## config.mk

```make
export PLATFORM = ihp-sg13g2
export DESIGN_NAME = serial_adder
export DESIGN_NICKNAME = d
export VERILOG_FILES = /design/src/rtl/serial_adder.sv
export SDC_FILE = /design/constraint.sdc
export NUM_CORES = 1
export LEC_CHECK = 0
export BUFFER_PORTS_ARGS = -buffer_cell sg13g2_buf_4
export CAP_MARGIN = 20
export CORE_MARGIN = 25
export CORE_UTILIZATION = 61
export CTS_BUF_LIST = sg13g2_buf_8
export DETAILED_ROUTE_END_ITERATION = 12
export GPL_TIMING_DRIVEN = 1
export PLACE_DENSITY = 0.88
export REMOVE_ABC_BUFFERS = 1
export SETUP_SLACK_MARGIN = 0.15
export SYNTH_ARGS = -nofsm -noshare
export SYNTH_HDL_FRONTEND = slang
export SYNTH_SLANG_ARGS = --single-unit
```

## constraint.sdc

```tcl
create_clock -name clk -period 2.05 [get_ports clk]
set_clock_uncertainty 0.05 [all_clocks]
set_input_delay 0.1025 -clock clk [delete_from_list [all_inputs] [get_ports clk]]
set_output_delay 0.1025 -clock clk [all_outputs]
set_load 0.01 [all_outputs]
```

## src/rtl/serial_adder.sv

```systemverilog
// serial_adder: bit-serial unsigned adder, LSB first, one full-adder cell.
// A start accepted at edge E0 produces Sum/Carry/done after edge E0+WIDTH.
//
// state | meaning
// IDLE  | waiting for start, outputs hold the last result
// RUN   | one operand bit consumed per clock, busy high
// DONE  | one-cycle done pulse; start here restarts with no idle gap
module serial_adder #(
    parameter int WIDTH = 8
) (
    input  logic             clk,
    input  logic             rst_n,
    input  logic             start,
    input  logic [WIDTH-1:0] in1,
    input  logic [WIDTH-1:0] in2,
    input  logic             Cin,
    output logic             busy,
    output logic             done,
    output logic [WIDTH-1:0] Sum,
    output logic             Carry
);

    localparam int            CW   = $clog2(WIDTH);
    localparam logic [CW-1:0] LAST = CW'(WIDTH - 1);

    typedef enum logic [1:0] {
        IDLE,
        RUN,
        DONE
    } state_t;

    state_t           state;
    state_t           state_nxt;
    logic [WIDTH-1:0] a_sh;
    logic [WIDTH-1:0] b_sh;
    logic [WIDTH-1:0] res_sh;
    logic [WIDTH-1:0] res_nxt;
    logic             carry_r;
    logic [CW-1:0]    count;
    logic             accept;
    logic             last_bit;
    logic             bit_sum;
    logic             bit_carry;

    // The operand shift registers present bit[count] at their LSB.
    assign bit_sum   = a_sh[0] ^ b_sh[0] ^ carry_r;
    assign bit_carry = (a_sh[0] & b_sh[0]) | (carry_r & (a_sh[0] ^ b_sh[0]));
    assign res_nxt   = {bit_sum, res_sh[WIDTH-1:1]};
    assign last_bit  = (count == LAST);

    // State register.
    always_ff @(posedge clk) begin
        if (!rst_n) begin
            state <= IDLE;
        end else begin
            state <= state_nxt;
        end
    end

    // Next-state decode and Moore status outputs.
    always_comb begin
        state_nxt = state;
        busy      = 1'b0;
        done      = 1'b0;
        accept    = 1'b0;
        case (state)
            IDLE: begin
                if (start) begin
                    accept    = 1'b1;
                    state_nxt = RUN;
                end
            end
            RUN: begin
                busy = 1'b1;
                if (last_bit) begin
                    state_nxt = DONE;
                end
            end
            DONE: begin
                done = 1'b1;
                if (start) begin
                    accept    = 1'b1;
                    state_nxt = RUN;
                end else begin
                    state_nxt = IDLE;
                end
            end
            default: begin
                state_nxt = IDLE;
            end
        endcase
    end

    // Operand capture, per-bit add/shift, and result load on the final bit.
    always_ff @(posedge clk) begin
        if (!rst_n) begin
            a_sh    <= '0;
            b_sh    <= '0;
            res_sh  <= '0;
            carry_r <= 1'b0;
            count   <= '0;
            Sum     <= '0;
            Carry   <= 1'b0;
        end else if (accept) begin
            a_sh    <= in1;
            b_sh    <= in2;
            carry_r <= Cin;
            count   <= '0;
        end else if (state == RUN) begin
            a_sh    <= a_sh >> 1;
            b_sh    <= b_sh >> 1;
            carry_r <= bit_carry;
            res_sh  <= res_nxt;
            count   <= count + CW'(1);
            // Outputs only move here so they hold the previous result while running.
            if (last_bit) begin
                Sum   <= res_nxt;
                Carry <= bit_carry;
            end
        end
    end

endmodule

```

==> results of run 1 <==
## final cells by class
class                           count  area (µm²)
Clock inverter                      2       10.89
Sequential cell                    38        1862
Multi-Input combinational cell    120        1063
Tie cell                           38       275.8
Inverter                            2       23.59
Timing Repair Buffer               45       544.3
Clock buffer                        9       212.3
Fill cell                         175       809.2
## critical path: cells and delay by family (launching register included)
family | cells | cell delay [ns]
AO/OA/AOI/OAI | 1 | 0.07
flip-flops | 1 | 0.19
buffers and inverters | 2 | 0.38
AND/OR/NAND/NOR | 3 | 0.46
## metrics by stage
| stage | total power, W | utilization (%) | hold slack (ns) | area (µm²) |
|---|---|---|---|---|
| floorplan | 0.001109 | - | 0.1614 | 3224 |
| global placement | 0.001149 | 78.50 | 0.2372 | 3769 |
| detailed placement | 0.001156 | 78.50 | 0.2422 | 3769 |
| CTS | 0.001670 | 83.14 | 0.07859 | 3992 |
| global route | 0.001720 | 83.14 | 0.07981 | 3992 |
| finish | 0.001667 | 83.14 | 0.08387 | 3992 |
## cells by family (layout without fill, tap and decap cells)
logic type             Yosys count  after routing  share of synthesized area [%]
AO/OA/AOI/OAI                   58             58                          18.08
XOR/XNOR                         5              5                          2.359
buffers and inverters           13             58                          4.718
flip-flops                      38             38                          60.51
other                            1             38                         0.2359
AND/OR/NAND/NOR                 57             57                          14.09
## power by group
part	switching [W]	internal (W)	total (W)
clock network	0.000190	0.000324	0.000515
registers	0.0000104	0.00104	0.00105
logic	0.0000619	0.0000415	0.000103
total	0.000263	0.00140	0.00167
## cells in the final DEF (no fill, tap or decap)
master | Yosys | final
buf_1 | 4 | 15
inv_1 | 1 | 3
a21oi_1 | 32 | 32
nand3_1 | 2 | 2
nand2_1 | 40 | 40
xnor2_1 | 3 | 3
nor2_1 | 8 | 8
buf_8 | 2 | 9
dfrbpq_1 | 38 | 38
buf_4 | 0 | 30
tiehi | 1 | 38
nor2b_1 | 2 | 2
nor2_2 | 2 | 2
nand2b_1 | 2 | 2
o21ai_1 | 9 | 9
xor2_1 | 2 | 2
a22oi_1 | 17 | 17
inv_8 | 1 | 1
nor3_1 | 1 | 1
## how the worst min path moves through the flow
stage          depth (start not counted)  slack (ns)     from  endpoint
6_report                               3        0.08   in2[7]   b_sh[7]
5_1_grt                                3        0.08   in2[7]   b_sh[7]
4_1_cts                                3        0.08   in2[7]   b_sh[7]
3_5_place_dp                           2        0.24  a_sh[6]   a_sh[6]
3_3_place_gp                           2        0.24  b_sh[3]   b_sh[3]
2_1_floorplan                          2        0.16    rst_n    Sum[7]
## routing by layer
layer   up-vias  wire [µm]  part of all wire (%)
Metal1      746          -                     -
Metal2      654       3248                    55
Metal3       36       2449                    42
Metal4        2        161                   2.7
Metal5        -          2                 0.034
## flip-flops by register name, summed over array words and instances, names as in the netlist
signal	count
Carry	1
b_sh	8
res_sh	7
Sum	8
count	3
state	2
a_sh	8
carry_r	1
==> out/metrics.cfg, run 1 <==
[global_route]
grt_use_metal2_pct = 16.29
grt_max_degree = 9
grt_pass1_wl_um = 9352
grt_busiest_layer = Metal2
grt_pass1_vias = 1445
use_metal4_pct = 0
grt_usage_pct = 6.021
grt_antenna_before_repair = 0
grt-ovfl-total = 0
use_metal3_pct = 8.690

[floorplan]
ioPinCount = 31
die-area_mm2 = 0.01465
die_width_um = 121.0
num_rows = 18
start_util_pct = 64.10
core-area_mm2 = 0.004801
nWellTaps = 0
die_y_um = 121.0

[yosys]
synth_area_mm2 = 0.003077
synth_ff_type = dfrbpq_1
yosysUniqueCellTypes = 19
synth_area_leaders = dfrbpq_1, a21oi_1, nand2_1, a22oi_1, o21ai_1
synthCells = 172
yosysTopAreaCell = dfrbpq_1
ys_ff_latch = 38
yosysMostFrequentCell = nand2_1
synth_top_area_share_pct = 60.51
postSynthAreaPerCell_um2 = 17.89
yosys_warnings = 1
synth_common_cells = nand2_1, dfrbpq_1, a21oi_1
yosysSeqAreaShare_pct = 60.51

[clock_tree]
cts_resized = 0
holdBufCountCts = 0
numCtsBuffers = 9
cts_tree = built
cts_buffer_depth = 2
clk_latency_ns = 0.17
clk_pin_slew_ns = 0.03
cts_num_sinks = 38
cts_root_buf = buf_8
postCtsSetupBuffers = 0
h-tree-depth = 3

[drt]
vias_per_cell = 5.661
vias = 1438
ant_nets = 0
drc = 0
drtPass1Iterations = 4
routed_wl_um = 5861
drt-wirelength-per-cell_um = 23.07
drt-initial-drc-count = 107

[cells_and_area]
syn2layout_area_growth_pct = 29.72
final_layout_size_suffix_gt1_share_pct = 16.54
antenna_cells = 0
fin_cells = 254
nets = 274

[place]
io_buffers = 30
gp_congestion = 0.5044
dp_cells = 243
dpl.hpwl_um = 4470
dp_slack_ns = 0.8310

[setup_path]
crit_path_max_fanout = 7
worstSetupEndpointType = flip-flop
r2r_slack_ns = 0.78
crit_required_ns = 2.04
r2r_cells = 6
crit_end = Sum[6]
setup.worst_path.start = state[0]
worstSetupPathType = flip-flop to flip-flop
crit_arrival_ns = 1.26
cp_common_cell = buf_1
path_cells = nand2b_1 > buf_1 > nor2_2 > buf_1 > nand2_1 > a21oi_1
startpoint_type = flip-flop
slowest_delay_ns = 0.25
r2r-end = Sum[6]
reg2reg_from = state[0]
crit_slowest_cell = nand2b_1

[timing]
fmax_mhz = 788.9
layout_worst_path_cycle_share_pct = 61.83
rsz0062_at_grt = false
drv_fanout = 0
maxSlewHeadroom_pct = 88.42
hold_viol = 0
period_needed_ns = 1.268
setup_viol = 0
finalMaxSlewViolations = 0
finalWorstSetupSlack_ns = 0.7824
worst_pin_slew_ns = 0.2904
finalSetupTns_ns = 0

[power]
power_density_mw_per_mm2 = 417.5
vdd_drop_max_mv = 4.295
leakage_nw = 80.07

[flow_run]
cap_violations = 0

[hold_path]
worst_hold_path_type = input pin to flip-flop

[run_status]
status = complete, no violations

No activity file was read; power rests on OpenSTA's default activity.
==> inputs of run 2 (changes only) <==
CORE_UTILIZATION = 51   (was 61)
PLACE_DENSITY = 0.79   (was 0.88)
clock period = 1 ns   (was 2.05 ns; I/O delays follow)
==> run 2 against run 1 <==
Effect of this change: the run now ends with negative setup slack unresolved; sequential share of layout area fell by 6.8 points; first-iteration DRC count is 24% lower; sequential power grew 110%; critical path depth grew 1; routed wire length is 10% higher; die area increased by 11%; maximum frequency rose by 25%; critical path type unchanged; largest cell class unchanged.
==> out/metrics.cfg, run 2 (same netlist as run 1, synthesis figures left out) <==
[cells_and_area]
nets = 303
layout_commonest_cell = tiehi
largestRegisters = Sum: 8 flops, a_sh: 8 flops, b_sh: 8 flops
antenna_cells = 0
syn2layout_area_growth_pct = 52.42
final_cell_mix = tiehi, dfrbpq_1, buf_4
final_layout_size_suffix_gt1_share_pct = 38.52

[setup_path]
crit_slowest_cell = dfrbpq_1
worstSetupPathType = flip-flop to flip-flop
crit_required_ns = 0.99
startpoint_type = flip-flop
reg2reg_from = state[1]
crit_path_max_fanout = 7
path_cells = nand2b_2 > buf_8 > inv_8 > nor2_2 > buf_1 > a22oi_1 > a21oi_2
slowest_delay_ns = 0.18
worstSetupEndpointType = flip-flop
setup.worst_path.start = state[1]
crit_arrival_ns = 1.00

[global_route]
grt_max_degree = 9
grt_pass1_vias = 1570
grt_usage_pct = 5.708
grt_antenna_before_repair = 0
grt-ovfl-total = 0
grt_pass1_wl_um = 10010

[flow_run]
cap_violations = 0

[floorplan]
die-area_mm2 = 0.01630
nWellTaps = 0
core-area_mm2 = 0.005806
die_width_um = 127.7
num_rows = 20
ioPinCount = 31
die_y_um = 127.7
start_util_pct = 53.00

[timing]
layout_worst_path_cycle_share_pct = 101.3
finalSetupTns_ns = -0.01260
finalMaxSlewViolations = 0
period_needed_ns = 1.013
setup_viol = 1
rsz0062_at_grt = true
hold_viol = 0
maxSlewHeadroom_pct = 92.95
worst_pin_slew_ns = 0.1769
finalWorstSetupSlack_ns = -0.01260
fmax_mhz = 987.6
drv_fanout = 0

[drt]
vias_per_cell = 5.325
routed-wl-metal4_um = 111
drt-wirelength-per-cell_um = 22.82
drt-initial-drc-count = 81
drtPass1Iterations = 4
drc = 0
vias = 1507
wl_metal2_um = 3847
routed_wl_um = 6459
ant_nets = 0
metal3_wirelength_um = 2500
top_layer_used = Metal4

[clock_tree]
cts_tree = built
cts_root_buf = buf_8
clk_latency_ns = 0.17
h-tree-depth = 3
clk_pin_slew_ns = 0.03
numCtsBuffers = 9
cts_num_sinks = 38
cts_buffer_depth = 2

[run_status]
violations = negative setup slack
status = finished, violations left

[hold_path]
hold_start = rst_n
worst_hold_path_type = input pin to flip-flop

[place]
io_buffers = 30
gp_congestion = 0.4828
dpl.hpwl_um = 4380

[power]
leakage_nw = 111.5
fin_total_pwr_w = 0.003583
vdd_drop_max_mv = 6.541
power_density_mw_per_mm2 = 763.9

run 2: cell types whose count changed in the layout (fill, tap and decap cells not counted), moves of 3 or more:
cell | before | now
a21oi_1 | 32 | 17
dfrbpq_2 | 0 | 5
nand2_1 | 40 | 21
a21oi_2 | 0 | 15
buf_8 | 9 | 15
buf_16 | 0 | 5
dfrbpq_1 | 38 | 33
buf_1 | 15 | 18
buf_2 | 0 | 15
nand2_2 | 0 | 19
run 2: worst paths after layout:
check / end / cells after the start / slack, ns
setup / recovery: carry_r / 7 / -0.01
hold reg to reg: a_sh[1] / 2 / 0.25
setup reg to reg: carry_r / 7 / -0.01
hold / removal: count[0] / 3 / 0.03
run 2: critical path, delay by kind of cell (launching register included):
family / cells / cell delay, ns
flops: 1 / 0.18
buf+inv: 3 / 0.23
compound gates: 2 / 0.16
simple gates: 2 / 0.26
run 2: final cells by class:
cell class / instances / area, µm²
Multi-Input combinational cell: 120 / 1227
Clock buffer: 9 / 212.3
Timing Repair Buffer: 74 / 1071
Inverter: 2 / 23.59
Sequential cell: 38 / 1871
Clock inverter: 2 / 10.89
Tie cell: 38 / 275.8
Fill cell: 225 / 1116
run 2: timing repair:
item                                    CTS  global route
setup buffers                            12             5
pin swaps                                23            20
endpoints found under the setup margin   36            38
gates resized for setup                  42            33
hold buffers                              0             0
run 2: routing by layer:
metal	vias to the layer above	track usage [%]
Metal1	813	-
Metal2	666	15.62
Metal3	28	8.117
Metal4	0	0
Metal5	-	0
run 2: stage by stage:
step	hold WS [ns]	utilization, %	cell area (µm²)	cells	setup slack [ns]
floorplan	0.1089	-	3224	198	-0.2251
global placement	0.1937	67.19	3901	255	0.02946
detailed placement	0.1999	67.19	3901	255	-0.001360
CTS	0.01897	77.16	4480	278	0.07337
global route	0.01679	80.78	4690	283	-0.05480
finish	0.02576	80.78	4690	283	-0.01260
run 2: where the power goes:
group,total (W),switching [W],internal [W]
clock,0.00106,0.000393,0.000665
combinational,0.000369,0.000169,0.000201
sequential,0.00216,0.0000251,0.00213
==> inputs of run 3 (changes only) <==
BUFFER_PORTS_ARGS = not set   (was -buffer_cell sg13g2_buf_4)
CORE_UTILIZATION = 56   (was 51)
CTS_CLUSTER_SIZE = 4   (was not set)
DONT_BUFFER_PORTS = 1   (was not set)
PLACE_DENSITY = 0.78   (was 0.79)
==> run 3 against run 2 <==
Effect of this change: the flow now finishes without violations; combinational power decreased by 25%; worst setup slack better by 0.024 ns; register-to-register slack gained 0.02 ns; global-route usage fell by 0.30 points; power fell by 2.6%; design area decreased by 10%; critical path depth is 3 lower; flip-flop and latch count stayed put; highest routed layer is now Metal5.
==> out/metrics.cfg, run 3 (same netlist as run 1, synthesis figures left out) <==
[drt]
routed_wl_um = 6053
ant_nets = 0
vias = 1419
metal3_wirelength_um = 2342
drt-wirelength-per-cell_um = 24.21
drc = 0
wl_metal2_um = 3461
routed-wl-metal4_um = 245
drt-initial-drc-count = 64
vias_per_cell = 5.676
drtPass1Iterations = 4

[timing]
layout_worst_path_cycle_share_pct = 98.85
period_needed_ns = 0.9885
maxSlewHeadroom_pct = 91.59
drv_fanout = 0
fmax_mhz = 1012
rsz0062_at_grt = true
finalMaxSlewViolations = 0
setup_viol = 0
worst_pin_slew_ns = 0.2108
hold_viol = 0

[global_route]
grt_max_degree = 9
grt_pass1_wl_um = 9244
grt_antenna_before_repair = 0
grt_pass1_vias = 1454
grt-ovfl-total = 0
grt_usage_pct = 5.412

[cells_and_area]
nets = 270
final_cell_mix = tiehi, dfrbpq_1, nand2_2
multi_input_area_mm2 = 0.001234
final_layout_size_suffix_gt1_share_pct = 26.80
largestRegisters = Sum: 8 flops, a_sh: 8 flops, b_sh: 8 flops
regArea_mm2 = 0.001865
fin_cells = 250
layout_commonest_cell = tiehi
n_fill_cell = 195
antenna_cells = 0
syn2layout_area_growth_pct = 36.44

[floorplan]
start_util_pct = 58.34
nWellTaps = 0
num_rows = 19
core-area_mm2 = 0.005274
die-area_mm2 = 0.01541
die_y_um = 124.1
ioPinCount = 31
die_width_um = 124.1

[power]
fin_total_pwr_w = 0.003490
power_density_mw_per_mm2 = 831.2
switching_power_w = 0.0005655
p_seq_share_pct = 61.8
vdd_drop_max_mv = 12.71
leakage_nw = 101.3
p_int_w = 0.002924
switching_share_pct = 16.20
p_clk_share_pct = 30.2
combPwrFrac_pct = 7.9

[setup_path]
timing.critical_path.buf_inv = 1
crit_slowest_cell = dfrbpq_2
crit_path_max_fanout = 6
worstSetupPathType = flip-flop to flip-flop
crit_required_ns = 0.99
path_cells = nand3_1 > buf_1 > o21ai_1 > a21oi_1
crit_arrival_ns = 0.98
startpoint_type = flip-flop
worstSetupEndpointType = flip-flop
critPathTopFamily = compound AO/OA/AOI/OAI gates
slowest_delay_ns = 0.21

[place]
dp_cells = 220
dpl.hpwl_um = 4296
io_buffers = 0
gp_congestion = 0.4958

[clock_tree]
clk_latency_ns = 0.17
cts_tree = built
cts_num_sinks = 38
cts_buffer_depth = 2
clk_pin_slew_ns = 0.03
numCtsBuffers = 9
h-tree-depth = 3
cts_root_buf = buf_8

[flow_run]
cap_violations = 0

[hold_path]
worst_hold_path_type = input pin to flip-flop

[run_status]
status = complete, no violations

==> run 3: cell types whose count changed in the layout (fill, tap and decap cells not counted), sizes merged <==
| cell | before | now |
|---|---|---|
| dlygate4sd3 | 0 | 13 |
| buf | 83 | 37 |
==> run 3: path summary, 6_finish.rpt <==
check	from	to	slack, ns	cells after the start
worst min register to register	a_sh[6]	a_sh[6]	0.25	2
worst min-delay path	in1[3]	a_sh[3]	0.01	2
worst max-delay path	count[0]	Sum[5]	0.01	4
worst max register to register	count[0]	Sum[5]	0.01	4
==> run 3: timing repair <==
item                       in CTS  in global routing
gates resized for setup        30                 31
setup endpoints to repair      36                 36
setup buffers                   2                  4
hold endpoints to repair       16                  0
pin swaps                      18                  5
hold buffers                   13                  0
==> run 3: metal layers <==
layer | vias to the layer above | share of wire [%] | track usage, %
Metal1 | 741 | - | -
Metal2 | 627 | 57 | 14.99
Metal3 | 49 | 39 | 7.548
Metal4 | 2 | 4.0 | 0
Metal5 | - | 0.050 | 0
==> run 3: power by group through the flow <==
stage               clock, W  sequential, W  combinational, W
finish               0.00105        0.00216          0.000277
global route         0.00114        0.00216          0.000301
CTS                  0.00107        0.00215          0.000244
detailed placement         0        0.00217          0.000164
global placement           0        0.00216          0.000156
floorplan                  0        0.00216          0.000113
==> run 3: cell type report <==
| cell class | instances | share of cell area [%] |
|---|---|---|
| Clock buffer | 9 | 5.056 |
| Inverter | 2 | 0.5618 |
| Clock inverter | 2 | 0.2593 |
| Sequential cell | 38 | 44.43 |
| Timing Repair Buffer | 41 | 13.74 |
| Tie cell | 38 | 6.569 |
| Multi-Input combinational cell | 120 | 29.39 |
==> run 3: stage by stage <==
stage | setup TNS (ns) | instance area [µm²] | util [%] | worst slack [ns] | hold slack (ns)
detailed placement | -0.1876 | 3389 | 64.26 | -0.02882 | 0.1252
finish | 0 | 4199 | 79.60 | 0.01148 | 0.01398
global route | -0.5670 | 4199 | 79.60 | -0.1015 | -0.0003552
floorplan | -4.123 | 3224 | - | -0.2251 | 0.1089
CTS | 0 | 3984 | 75.54 | 0.06673 | 0.003113
global placement | -0.0001490 | 3389 | 64.26 | -0.0001490 | 0.1199
